**src/rtl/keypad_scanner.sv**
```systemverilog
// 4x4 hex keypad scanner: column scan, whole-matrix debounce, key code + status read by the CPU.
// Press-to-ready is DEBOUNCE_SCANS to DEBOUNCE_SCANS+1 scans plus sync delay; dataOut trails n_rd by 3 clk.
// No backpressure: an unread code is replaced by a new press and flagged as overrun.
module keypad_scanner #(
    parameter int SCAN_DIV       = 1000,
    parameter int DEBOUNCE_SCANS = 4
) (
    input  logic       clk,
    input  logic       n_reset,
    input  logic       n_rd,
    input  logic       addr,
    output logic [7:0] dataOut,
    output logic [3:0] col_out,
    input  logic [3:0] row_in,
    output logic       n_int
);
    localparam int DW = (SCAN_DIV > 1) ? $clog2(SCAN_DIV) : 1;
    localparam int CW = (DEBOUNCE_SCANS > 1) ? $clog2(DEBOUNCE_SCANS) : 1;
    localparam logic [DW-1:0] DIV_LAST = DW'(SCAN_DIV - 1);
    localparam logic [CW-1:0] CNT_LAST = CW'(DEBOUNCE_SCANS - 1);

    logic [3:0]    row_meta_q, row_sync_q;
    logic          rd_meta_q, rd_sync_q, rd_prev_q;
    logic          addr_q, addr_d;
    logic [DW-1:0] div_q, div_d;
    logic [1:0]    col_q, col_d;
    logic [15:0]   raw_q, raw_d, cand_q, cand_d, deb_q, deb_d;
    logic [CW-1:0] cnt_q, cnt_d;
    logic [3:0]    code_q, code_d, key_idx;
    logic          ready_q, ready_d, ovr_q, ovr_d;
    logic [7:0]    dout_q, dout_d;
    logic          tc, scan_end, one_hot, key_evt, rd_fall, rd_rise, ack;

    always_comb begin
        tc       = (div_q == DIV_LAST);
        scan_end = tc && (col_q == 2'd3);
        div_d    = tc ? '0 : div_q + 1'b1;
        col_d    = tc ? col_q + 2'd1 : col_q;
        raw_d    = raw_q;
        if (tc) begin
            raw_d[{col_q, 2'b00} +: 4] = ~row_sync_q;
        end

        // Debounce compares whole snapshots, so only the complete raw (incl. column 3) is used.
        cand_d = cand_q;
        cnt_d  = cnt_q;
        deb_d  = deb_q;
        if (scan_end) begin
            if (raw_d != cand_q) begin
                cand_d = raw_d;
                cnt_d  = '0;
            end else begin
                if (cnt_q != CNT_LAST) begin
                    cnt_d = cnt_q + 1'b1;
                end
                if (cnt_d == CNT_LAST) begin
                    deb_d = cand_q;
                end
            end
        end

        one_hot = (deb_d != 16'h0000) && ((deb_d & (deb_d - 16'd1)) == 16'h0000);
        key_evt = (deb_q == 16'h0000) && one_hot;
        key_idx = 4'h0;
        for (int i = 0; i < 16; i++) begin
            if (deb_d[i]) begin
                key_idx = 4'(i);
            end
        end

        rd_fall = !rd_sync_q && rd_prev_q;
        rd_rise = rd_sync_q && !rd_prev_q;
        ack     = rd_rise && !addr_q;
        addr_d  = rd_fall ? addr : addr_q;

        // A key event in the same cycle as a code-read acknowledge wins; the old code counts as consumed.
        code_d  = code_q;
        ready_d = ready_q;
        ovr_d   = ovr_q;
        if (ack) begin
            ready_d = 1'b0;
            ovr_d   = 1'b0;
        end
        if (key_evt) begin
            code_d  = key_idx;
            ready_d = 1'b1;
            ovr_d   = ack ? 1'b0 : ready_q;
        end

        if (rd_sync_q) begin
            dout_d = 8'h00;
        end else if (addr_d) begin
            dout_d = {6'h00, ovr_q, ready_q};
        end else begin
            dout_d = {4'h0, code_q};
        end
    end

    always_ff @(posedge clk or negedge n_reset) begin
        if (!n_reset) begin
            row_meta_q <= 4'hF;
            row_sync_q <= 4'hF;
            rd_meta_q  <= 1'b1;
            rd_sync_q  <= 1'b1;
            rd_prev_q  <= 1'b1;
            addr_q     <= 1'b0;
            div_q      <= '0;
            col_q      <= 2'd0;
            raw_q      <= 16'h0000;
            cand_q     <= 16'h0000;
            deb_q      <= 16'h0000;
            cnt_q      <= '0;
            code_q     <= 4'h0;
            ready_q    <= 1'b0;
            ovr_q      <= 1'b0;
            dout_q     <= 8'h00;
        end else begin
            row_meta_q <= row_in;
            row_sync_q <= row_meta_q;
            rd_meta_q  <= n_rd;
            rd_sync_q  <= rd_meta_q;
            rd_prev_q  <= rd_sync_q;
            addr_q     <= addr_d;
            div_q      <= div_d;
            col_q      <= col_d;
            raw_q      <= raw_d;
            cand_q     <= cand_d;
            deb_q      <= deb_d;
            cnt_q      <= cnt_d;
            code_q     <= code_d;
            ready_q    <= ready_d;
            ovr_q      <= ovr_d;
            dout_q     <= dout_d;
        end
    end

    assign col_out = ~(4'b0001 << col_q);
    assign n_int   = ~ready_q;
    assign dataOut = dout_q;

endmodule

```
**config.mk**
```make
export PLATFORM = asap7
export DESIGN_NAME = keypad_scanner
export DESIGN_NICKNAME = d
export VERILOG_FILES = /design/src/rtl/keypad_scanner.sv
export SDC_FILE = /design/constraint.sdc
export NUM_CORES = 1
export LEC_CHECK = 0
export ABC_AREA = 0
export BUFFER_PORTS_ARGS = -buffer_cell BUFx2_ASAP7_75t_R
export CORE_MARGIN = 1
export CORE_UTILIZATION = 40
export CORNER = BC
export CTS_CLUSTER_SIZE = 30
export DETAILED_ROUTE_END_ITERATION = 6
export RECOVER_POWER = 25
export REMOVE_ABC_BUFFERS = 1
export SYNTH_ARGS = -nofsm -noshare
export SYNTH_HDL_FRONTEND = slang
export SYNTH_SLANG_ARGS = --single-unit
```
**constraint.sdc**
```tcl
# times in ps, capacitances in fF
create_clock -name clk -period 1270 [get_ports clk]
set_input_delay 63.5 -clock clk [delete_from_list [all_inputs] [get_ports clk]]
set_output_delay 63.5 -clock clk [all_outputs]
set_load 1 [all_outputs]
```
==> flow_metrics.py, run 1 <==
metrics = {
    "run_status": {
        "status": "finished clean",
    },
    "global_route": {
        "grt_usage_pct": 7.55,
        "grt_pass1_vias": 4596,
        "grt_max_degree": 49,
        "globalRouteOverflowTotal": 0,
        "grt_pass1_wl_mm": 2.39,
    },
    "detailed_routing": {
        "drt_first_pass_iters": 4,
        "drt_iter0_markers": 176,
        "wl_mm": 1.49,
        "antenna_left": 0,
        "avgRoutedWirePerCell_um": 2.11,
        "drc": 0,
        "vias": 5166,
        "vias_per_cell": 7.31,
    },
    "placement": {
        "numPortBuffers": 16,
        "pre_cts_slack_ps": 614,
        "place_inst": 691,
        "gp_congestion": 0.586,
        "hpwl_mm": 1.08,
        "place_area_um2": 79.5,
    },
    "layout": {
        "diodes": 0,
        "nets": 610,
        "area_growth_pct": 7.96,
        "drive_gt1_share_pct": 28.8,
        "fin_cells": 707,
        "layout_common_cells": "DFFASRHQNx1 (84), TIEHIx1 (84), OA21x2 (62)",
        "finish.utilization_pct": 44.1,
        "fin_area_um2": 81.3,
    },
    "floorplanning": {
        "fp.dieH_um": 15.7,
        "ios": 21,
        "die-width_um": 15.7,
        "dieArea_um2": 247,
        "initial_core_util_pct": 40.8,
        "core_area_um2": 184,
        "rows": 50,
    },
    "yosys": {
        "synth_top_cell_by_area": "DFFASRHQNx1",
        "synth_top_cells_by_area": "DFFASRHQNx1 (42%), OA21x2 (8.4%), AO21x1 (4.5%), NAND2x1 (3.7%), AOI21x1 (3.3%)",
        "synth_cell_types": 40,
        "synth_seq_cells": 84,
        "syn-cell-area_um2": 75.3,
        "ys_seq_area_share_pct": 42.3,
        "ys_warn_count": 1,
        "postSynthAreaPerCell_um2": 0.143,
        "synth_top_area_share_pct": 42.3,
        "synth_flop_cell": "DFFASRHQNx1",
        "synthArstFlopShare_pct": 100,
        "syn_inst": 525,
    },
    "worst_setup_path": {
        "crit_chain": "NAND2x1, OR5x1, NOR2x1, AO221x1, OR4x1, OR4x1, NOR2x2, AO21x1, INVx2, OR3x1, AO221x1, OR4x1, AOI211x1",
        "crit_path_end_kind": "flop",
        "r2r_slack_ps": 599,
        "max_stage_delay_ps": 100,
        "worst_path_max_delay_cell": "OR5x1",
        "reg2reg_from": "div_q[4]$_DFF_PN0_",
        "r2r_end": "ovr_q$_DFFE_PN0P_",
        "rr_worst_depth": 13,
        "cpMostUsedCell": "OR4x1",
        "crit_type": "reg -> reg",
        "crit_arrival_ps": 707,
        "start_kind": "flop",
        "cp.required_ps": 1306,
        "crit_fanout": 36,
    },
    "clocking": {
        "clk_latency_ps": 50,
        "cts_resized": 0,
        "tritoncts": "built",
        "clk_pin_slew_ps": 21,
        "clock_tree.root_cell": "BUFx4",
        "cts_max_level": 3,
        "cts_hold_buf": 0,
        "cts_setup_buffers": 0,
        "cts_buffers": 9,
        "clock_tree.buffer_depth": 2,
        "clock-sinks": 84,
    },
    "hold_path": {
        "hold-path-endpoint": "row_meta_q[3]$_DFF_PN1_",
        "min_from": "row_in[3]",
        "hold_path_depth": 1,
        "min-delay-path-class": "in -> reg",
    },
    "power_and_ir_drop": {
        "power_frac_seq_pct": 46.2,
        "switching_share_pct": 33.9,
        "p_total_uw": 131,
        "internal_power_uw": 86.6,
        "p_switching_uw": 44.4,
        "power_frac_clock_pct": 48.2,
        "p_leak_nw": 45.1,
        "vdd_ir_drop_max_uv": 629,
        "powerDensity_nw_per_um2": 1610,
        "p_comb_share_pct": 5.7,
    },
    "sta": {
        "tightest_slew_ps": 203,
        "max_freq_mhz": 1490,
        "max_slew_margin_pct": 36.7,
        "setup_tns_ps": 0,
        "fin_skew_ps": 4.01,
        "timing.final.ws_setup_ps": 599,
        "fin_crit_ps": 671,
        "setup_viol": 0,
        "hold_viol": 0,
        "holdWs_ps": 10.0,
        "fin_crit_sh_pct": 52.9,
        "slew_violations": 0,
        "rsz0062_at_grt": "no",
    },
    "job": {
        "maxCapViolCount": 0,
    },
}
[routing by layer]
layer / vias up / routed length (um) / track usage (%)
M6: 0 / 0 / 0
M2: 2985 / 608 / 18.2
M3: 245 / 758 / 15.3
M1: 1905 / - / -
M5: 0 / 28 / 1.55
M4: 31 / 98 / 1.80
M7: - / 0 / 0
[cell usage after synthesis, types with 2 or more instances]
| cell type | n |
|---|---|
| AND2x2 | 24 |
| AND3x1 | 27 |
| AND4x1 | 6 |
| AND5x1 | 4 |
| AO21x1 | 39 |
| AO221x1 | 5 |
| AO31x2 | 3 |
| AO32x1 | 3 |
| AOI211x1 | 5 |
| AOI21x1 | 21 |
| AOI221x1 | 2 |
| BUFx12f | 3 |
| BUFx2 | 26 |
| BUFx3 | 3 |
| BUFx6f | 4 |
| DFFASRHQNx1 | 84 |
| INVx1 | 43 |
| INVx2 | 2 |
| NAND2x1 | 32 |
| NAND3x1 | 3 |
| NOR2x1 | 11 |
| NOR2x2 | 2 |
| NOR3x1 | 3 |
| OA211x2 | 17 |
| OA21x2 | 62 |
| OAI21x1 | 15 |
| OR2x2 | 17 |
| OR3x1 | 18 |
| OR4x1 | 18 |
| OR5x1 | 2 |
| XNOR2x2 | 6 |
| XOR2x2 | 7 |
[final cells by class]
cell class,count,area (um2)
Fill cell,934,103
Multi-Input combinational cell,357,37.7
Sequential cell,84,31.8
Tie cell,88,3.85
Tap cell,100,2.92
Inverter,45,2.00
Timing Repair Buffer,17,1.25
Clock buffer,10,1.15
Clock inverter,6,0.554
[worst max path at each step]
stage | start | to | slack, ps | cells after the start
after detailed placement | div_q[4]$_DFF_PN0_ | ovr_q$_DFFE_PN0P_ | 614 | 13
after CTS | div_q[4]$_DFF_PN0_ | ovr_q$_DFFE_PN0P_ | 607 | 13
after global placement | div_q[4]$_DFF_PN0_ | ovr_q$_DFFE_PN0P_ | 622 | 12
after global routing | div_q[4]$_DFF_PN0_ | ovr_q$_DFFE_PN0P_ | 578 | 12
final | div_q[4]$_DFF_PN0_ | ovr_q$_DFFE_PN0P_ | 599 | 13
after floorplan | div_q[4]$_DFF_PN0_ | ovr_q$_DFFE_PN0P_ | 687 | 13
[cells by family (layout without fill, tap and decap cells)]
kind of cell,count (synthesis),count (layout),share of synthesized area [%]
other,2,88,0.116
XOR/XNOR,13,13,2.77
buffers and inverters,82,78,7.50
flip-flops,84,84,42.3
AO/OA/AOI/OAI,176,176,26.1
AND/OR/NAND/NOR,168,168,21.2
[power groups by stage]
stage,Combinational (mW),Clock [mW],Sequential [mW]
finish,0.00744,0.0631,0.0605
global route,0.00810,0.0677,0.0605
detailed placement,0.00741,0,0.0624
global placement,0.00734,0,0.0624
CTS,0.00741,0.0645,0.0605
floorplan,0.00439,0,0.0621
[flip-flops by register name, summed over array words and instances (netlist names), 2 cells and up]
register    count
div_q          10
dataOut         4
raw_q          16
code_q          4
col_q           2
row_meta_q      4
cand_q         16
row_sync_q      4
deb_q          16
cnt_q           2
[critical path: cells and delay by family, from the launching register on]
family / cells / cell delay, ps
flip-flops: 1 / 62
buffers and inverters: 1 / 12
AO/OA/AOI/OAI: 4 / 106
AND/OR/NAND/NOR: 8 / 459
Note: power is estimated with default switching activity, not from simulation.
==> inputs of run 2 (changes only) <==
clock period = 695 ps   (was 1270 ps; I/O delays follow)
==> run 2 against run 1 <==
- non-clock buffer count increased by 13
- clock-buffer cell count increased by 4
- worst hold slack lost 6.5 ps
- critical endpoint is now code_q[2]$_DFFE_PN0P_
- largest cell class unchanged
- largest power group unchanged
==> flow_metrics.py, run 2 (same netlist as run 1, synthesis figures left out) <==
metrics = {
    "clocking": {
        "cts_buffers": 9,
        "cts_resized": 0,
        "cts_max_level": 3,
        "clock_tree.buffer_depth": 2,
        "clock_tree.root_cell": "BUFx4",
        "cts_setup_buffers": 0,
        "clk_latency_ps": 49,
        "tritoncts": "built",
        "clock-sinks": 84,
        "clk_pin_slew_ps": 19,
    },
    "sta": {
        "fin_crit_ps": 539,
        "fin_skew_ps": 3.50,
        "timing.final.ws_setup_ps": 156,
        "slew_violations": 0,
        "max_freq_mhz": 1850,
        "tightest_slew_ps": 173,
        "fin_crit_sh_pct": 77.6,
        "setup_viol": 0,
        "setup_tns_ps": 0,
        "rsz0062_at_grt": "no",
        "hold_viol": 0,
        "holdWs_ps": 3.52,
        "max_slew_margin_pct": 45.9,
    },
    "floorplanning": {
        "die-width_um": 15.7,
        "fp.dieH_um": 15.7,
        "core_area_um2": 184,
        "initial_core_util_pct": 40.8,
        "dieArea_um2": 247,
        "ios": 21,
        "rows": 50,
    },
    "global_route": {
        "grt_pass1_vias": 4685,
        "grt_max_degree": 45,
        "grt_usage_pct": 7.54,
        "grt_pass1_wl_mm": 2.38,
        "globalRouteOverflowTotal": 0,
    },
    "worst_setup_path": {
        "crit_path_end_kind": "flop",
        "crit_arrival_ps": 575,
        "rr_worst_depth": 15,
        "crit_type": "reg -> reg",
        "crit_fanout": 35,
        "start_kind": "flop",
        "cp.required_ps": 730,
    },
    "detailed_routing": {
        "avgRoutedWirePerCell_um": 2.08,
        "drt_iter0_markers": 218,
        "drc": 0,
        "antenna_left": 0,
        "drt_first_pass_iters": 4,
        "vias": 5104,
        "vias_per_cell": 7.09,
        "wl_mm": 1.50,
    },
    "layout": {
        "final.fill_count": 928,
        "diodes": 0,
        "layout_common_cells": "DFFASRHQNx1 (84), TIEHIx1 (84), OA21x2 (62)",
        "nets": 623,
        "drive_gt1_share_pct": 30.3,
        "finish.utilization_pct": 44.7,
        "area_growth_pct": 9.63,
        "top_regs": "cand_q (16), deb_q (16), raw_q (16)",
    },
    "placement": {
        "pre_cts_slack_ps": 168,
        "hpwl_mm": 1.09,
        "gp_congestion": 0.568,
        "numPortBuffers": 16,
    },
    "power_and_ir_drop": {
        "vdd_ir_drop_max_uv": 1130,
        "p_total_uw": 254,
        "p_leak_nw": 46.3,
        "powerDensity_nw_per_um2": 3080,
    },
    "hold_path": {
        "min-delay-path-class": "in -> async",
    },
    "job": {
        "maxCapViolCount": 0,
    },
    "run_status": {
        "status": "finished clean",
    },
}
run 2: changes by cell type in the layout (fill, tap and decap cells not counted), sizes merged:
cell and delta:
BUF +17, INV -4
run 2: worst paths after layout:
check / start / endpoint / slack (ps)
setup / recovery: div_q[0]$_DFF_PN0_ / code_q[2]$_DFFE_PN0P_ / 156
hold reg to reg: row_meta_q[3]$_DFF_PN1_ / row_sync_q[3]$_DFF_PN1_ / 31
min in group clk: row_in[0] / row_meta_q[0]$_DFF_PN1_ / 6
hold / removal: n_reset / cand_q[13]$_DFFE_PN0P_ / 4
setup reg to reg: div_q[0]$_DFF_PN0_ / code_q[2]$_DFFE_PN0P_ / 156
max in group asynchronous: n_reset / rd_meta_q$_DFF_PN1_ / 581
run 2: layer usage:
metal	global-route usage (%)	wire (um)
M2	18.1	633
M3	15.2	755
M4	1.80	79
M5	1.62	27
M6	0	0
M7	0	0
run 2: critical path: stages (launching register included):
cell and delay (ps):
DFFASRHQNx1 57, OR3x1 32, OR5x1 53, BUFx3 37, NOR2x2 22, OAI22x1 13
OR4x1 27, OR4x1 27, BUFx3 31, NOR2x2 55, AO21x1 33, INVx2 9
OR3x1 24, AO221x1 22, OR4x1 41, AOI21x1 13
run 2: layout make-up:
type	instances	area, um2	area share [%]
sequential	84	31.8	38.6
timing repair buffer	30	2.25	2.72
tie	88	3.85	4.67
inverter	45	2.00	2.42
tap	100	2.92	3.53
clock inverter	2	0.160	0.194
multi-input combinational	357	37.7	45.7
clock buffer	14	1.81	2.19
run 2: power by group:
| group | internal [mW] | switching [mW] |
|---|---|---|
| Clock | 0.0665 | 0.0625 |
| Combinational | 0.00391 | 0.0108 |
| Sequential | 0.109 | 0.00192 |
run 2: what timing repair did:
item | in CTS | in global routing
hold buffers | 10 | 0
endpoints found under the hold margin | 5 | 0
setup endpoints to repair | 0 | 0
run 2: per-stage QoR:
stage               instances  area (um2)
global placement          694        79.8
finish                    720        82.5
global route              720        82.5
floorplan                 574        75.4
CTS                       720        82.5
detailed placement        694        79.8
==> inputs of run 3 (changes only) <==
ABC_AREA = 1   (was 0)
clock period = 540 ps   (was 695 ps; I/O delays follow)
==> run 3 against run 2 <==
- maximum frequency up 5.9%
- flip-flop and latch count unchanged
- clock skew up 0.68 ps
- via count up 26%
- worst hold slack better by 1.0 ps
- critical path depth up 8
- combinational power up 50%
- setup slack worse by 120 ps
- die area up 23%
- sequential power up 27%
- synthesized cell count up 46%
- largest cell class unchanged
- largest power group unchanged
- highest routed layer unchanged
==> flow_metrics.py, run 3 <==
metrics = {
    "worst_setup_path": {
        "r2r_slack_ps": 31,
        "r2r_end": "code_q[2]$_DFFE_PN0P_",
        "crit_type": "reg -> reg",
        "reg2reg_from": "div_q[7]$_DFF_PN0_",
        "crit_fanout": 16,
        "crit_arrival_ps": 543,
        "cp.required_ps": 574,
        "start_kind": "flop",
        "crit_path_end_kind": "flop",
        "rr_worst_depth": 23,
    },
    "sta": {
        "rsz0062_at_grt": "no",
        "max_slew_margin_pct": 39.2,
        "slew_violations": 0,
        "timing.final.ws_setup_ps": 30.9,
        "fin_crit_ps": 509,
        "max_freq_mhz": 1960,
        "hold_viol": 0,
        "tightest_slew_ps": 195,
        "fin_crit_sh_pct": 94.3,
        "setup_viol": 0,
        "holdWs_ps": 4.52,
        "fin_skew_ps": 4.18,
    },
    "yosys": {
        "synth_flop_cell": "DFFASRHQNx1",
        "ys_warn_count": 1,
        "synth_seq_cells": 84,
        "syn-cell-area_um2": 95.6,
        "yosys-top-cells-count": "NAND2x1 (124), INVx1 (114), NOR2x1 (93)",
        "syn_inst": 764,
        "yosysMostFrequentCell": "NAND2x1",
        "synth_cell_types": 30,
        "postSynthAreaPerCell_um2": 0.125,
        "ys_seq_area_share_pct": 33.3,
        "synth_top_area_share_pct": 33.3,
        "synth_top_cell_by_area": "DFFASRHQNx1",
        "synthArstFlopShare_pct": 100,
        "synth_top_cells_by_area": "DFFASRHQNx1 (33%), NAND2x1 (11%), AOI21x1 (10%), OAI21x1 (9.2%), NOR2x1 (8.5%)",
    },
    "clocking": {
        "tritoncts": "built",
        "clk_latency_ps": 49,
        "clock-sinks": 84,
        "clock_tree.root_cell": "BUFx4",
        "cts_max_level": 3,
        "cts_resized": 0,
        "cts_buffers": 9,
        "clk_pin_slew_ps": 19,
        "clock_tree.buffer_depth": 2,
    },
    "layout": {
        "final.fill_count": 1316,
        "nets": 882,
        "top_regs": "cand_q (16), deb_q (16), raw_q (16)",
        "drive_gt1_share_pct": 11.9,
        "layout_commonest_cell": "NAND2x1",
        "fin_cells": 989,
        "diodes": 0,
        "multi_input_area_um2": 55.6,
        "area_growth_pct": 10.1,
        "fin_area_um2": 105,
        "layout_common_cells": "NAND2x1 (124), INVx1 (114), NOR2x1 (93)",
        "seqCellArea_um2": 31.8,
    },
    "floorplanning": {
        "fp.dieH_um": 17.5,
        "ios": 21,
        "initial_core_util_pct": 41.1,
        "rows": 56,
        "core_area_um2": 233,
        "dieArea_um2": 305,
        "die-width_um": 17.5,
    },
    "detailed_routing": {
        "wl_mm": 1.87,
        "avgRoutedWirePerCell_um": 1.89,
        "vias_per_cell": 6.50,
        "vias": 6426,
        "drc": 0,
        "drt_first_pass_iters": 3,
        "drt_iter0_markers": 67,
        "antenna_left": 0,
    },
    "placement": {
        "numPortBuffers": 16,
        "place_inst": 960,
        "hpwl_mm": 1.43,
        "place_area_um2": 102,
        "pre_cts_slack_ps": 35.3,
        "gp_congestion": 0.582,
    },
    "power_and_ir_drop": {
        "powerDensity_nw_per_um2": 3000,
        "p_leak_nw": 57.5,
        "vdd_ir_drop_max_uv": 1200,
    },
    "hold_path": {
        "min_from": "addr",
        "hold-path-endpoint": "addr_q$_DFF_PN0_",
        "min-delay-path-class": "in -> reg",
        "hold_path_depth": 3,
    },
    "run_status": {
        "status": "finished clean",
    },
    "global_route": {
        "grt_pass1_vias": 5955,
        "grt_max_degree": 50,
        "grt_usage_pct": 7.76,
        "globalRouteOverflowTotal": 0,
        "grt_pass1_wl_mm": 3.00,
    },
    "job": {
        "maxCapViolCount": 0,
    },
}
## run 3: cell types whose count changed after synthesis, sizes merged, moves of 18 or more
cell and change:
NOR2 +89, OA21 -60, OR3 -18, NAND2 +104, AOI21 +65, INV +76
OAI21 +60, NAND3 +27
## run 3: worst max path at each step
stage	start	to	slack, ps	cells after the start
finish	div_q[7]$_DFF_PN0_	code_q[2]$_DFFE_PN0P_	31	23
global route	div_q[7]$_DFF_PN0_	code_q[2]$_DFFE_PN0P_	7	23
CTS	div_q[7]$_DFF_PN0_	code_q[2]$_DFFE_PN0P_	32	23
detailed placement	div_q[7]$_DFF_PN0_	code_q[2]$_DFFE_PN0P_	35	23
global placement	div_q[7]$_DFF_PN0_	code_q[1]$_DFFE_PN0P_	41	23
floorplan	div_q[3]$_DFF_PN0_	code_q[1]$_DFFE_PN0P_	-38	17
## run 3: layer usage
metal,global-route usage (%),up-vias,wire (um)
M7,0,-,0
M3,16.3,196,962
M4,1.29,20,93
M1,-,2564,-
M5,1.70,0,28
M6,0,0,0
M2,18.4,3646,785
## run 3: area by class of cell
| type | instances | area share [%] |
|---|---|---|
| timing repair buffer | 43 | 3.37 |
| clock buffer | 13 | 1.50 |
| inverter | 121 | 5.14 |
| clock inverter | 1 | 0.0693 |
| tap | 112 | 3.11 |
| sequential | 84 | 30.3 |
| tie | 88 | 3.66 |
| multi-input combinational | 527 | 52.9 |
## run 3: through the flow
stage / total power [mW] / utilization [%] / TNS [ps]
2_1_floorplan: 0.157 / - / -208
3_3_place_gp: 0.165 / 44.0 / 0
3_5_place_dp: 0.166 / 44.0 / 0
4_1_cts: 0.318 / 45.2 / 0
5_1_grt: 0.326 / 45.2 / 0
6_report: 0.316 / 45.2 / 0
## run 3: logic make-up (layout without fill, tap and decap cells)
| kind of cell | Yosys count | count (layout) | share of synthesized area [%] |
|---|---|---|---|
| simple gates | 323 | 323 | 34.0 |
| compound gates | 198 | 198 | 23.2 |
| buf+inv | 151 | 178 | 8.39 |
| flops | 84 | 84 | 33.3 |
| xor+xnor | 5 | 5 | 0.839 |
| other cells | 2 | 88 | 0.0915 |
| fa+ha+maj | 1 | 1 | 0.137 |
## run 3: power breakdown
part / switching (mW) / internal (mW)
Combinational: 0.0163 / 0.00583
Sequential: 0.00169 / 0.140
Clock: 0.0799 / 0.0722
## run 3: worst max-delay path: stages (launching register included)
cell and delay [ps]:
DFFASRHQNx1 54, NOR2x2 16, NAND2x1 17, INVx2 27, NAND2x2 48, NAND2x1 23, AOI21x1 13, NOR2x1 11
NAND2x1 10, NOR2x1 10, NAND2x1 13, NOR2x2 22, NAND2x2 41, NAND2x1 12, NAND2x1 28, NAND2x1 19
NOR2x1 22, INVx1 16, NOR2x1 13, AOI21x1 9, NAND2x1 14, NOR2x2 17, AO21x1 19, NAND2x1 8
## run 3: timing repair
item,in CTS,in global routing
hold endpoints to repair,5,0
hold buffers,15,0
setup buffers,0,0
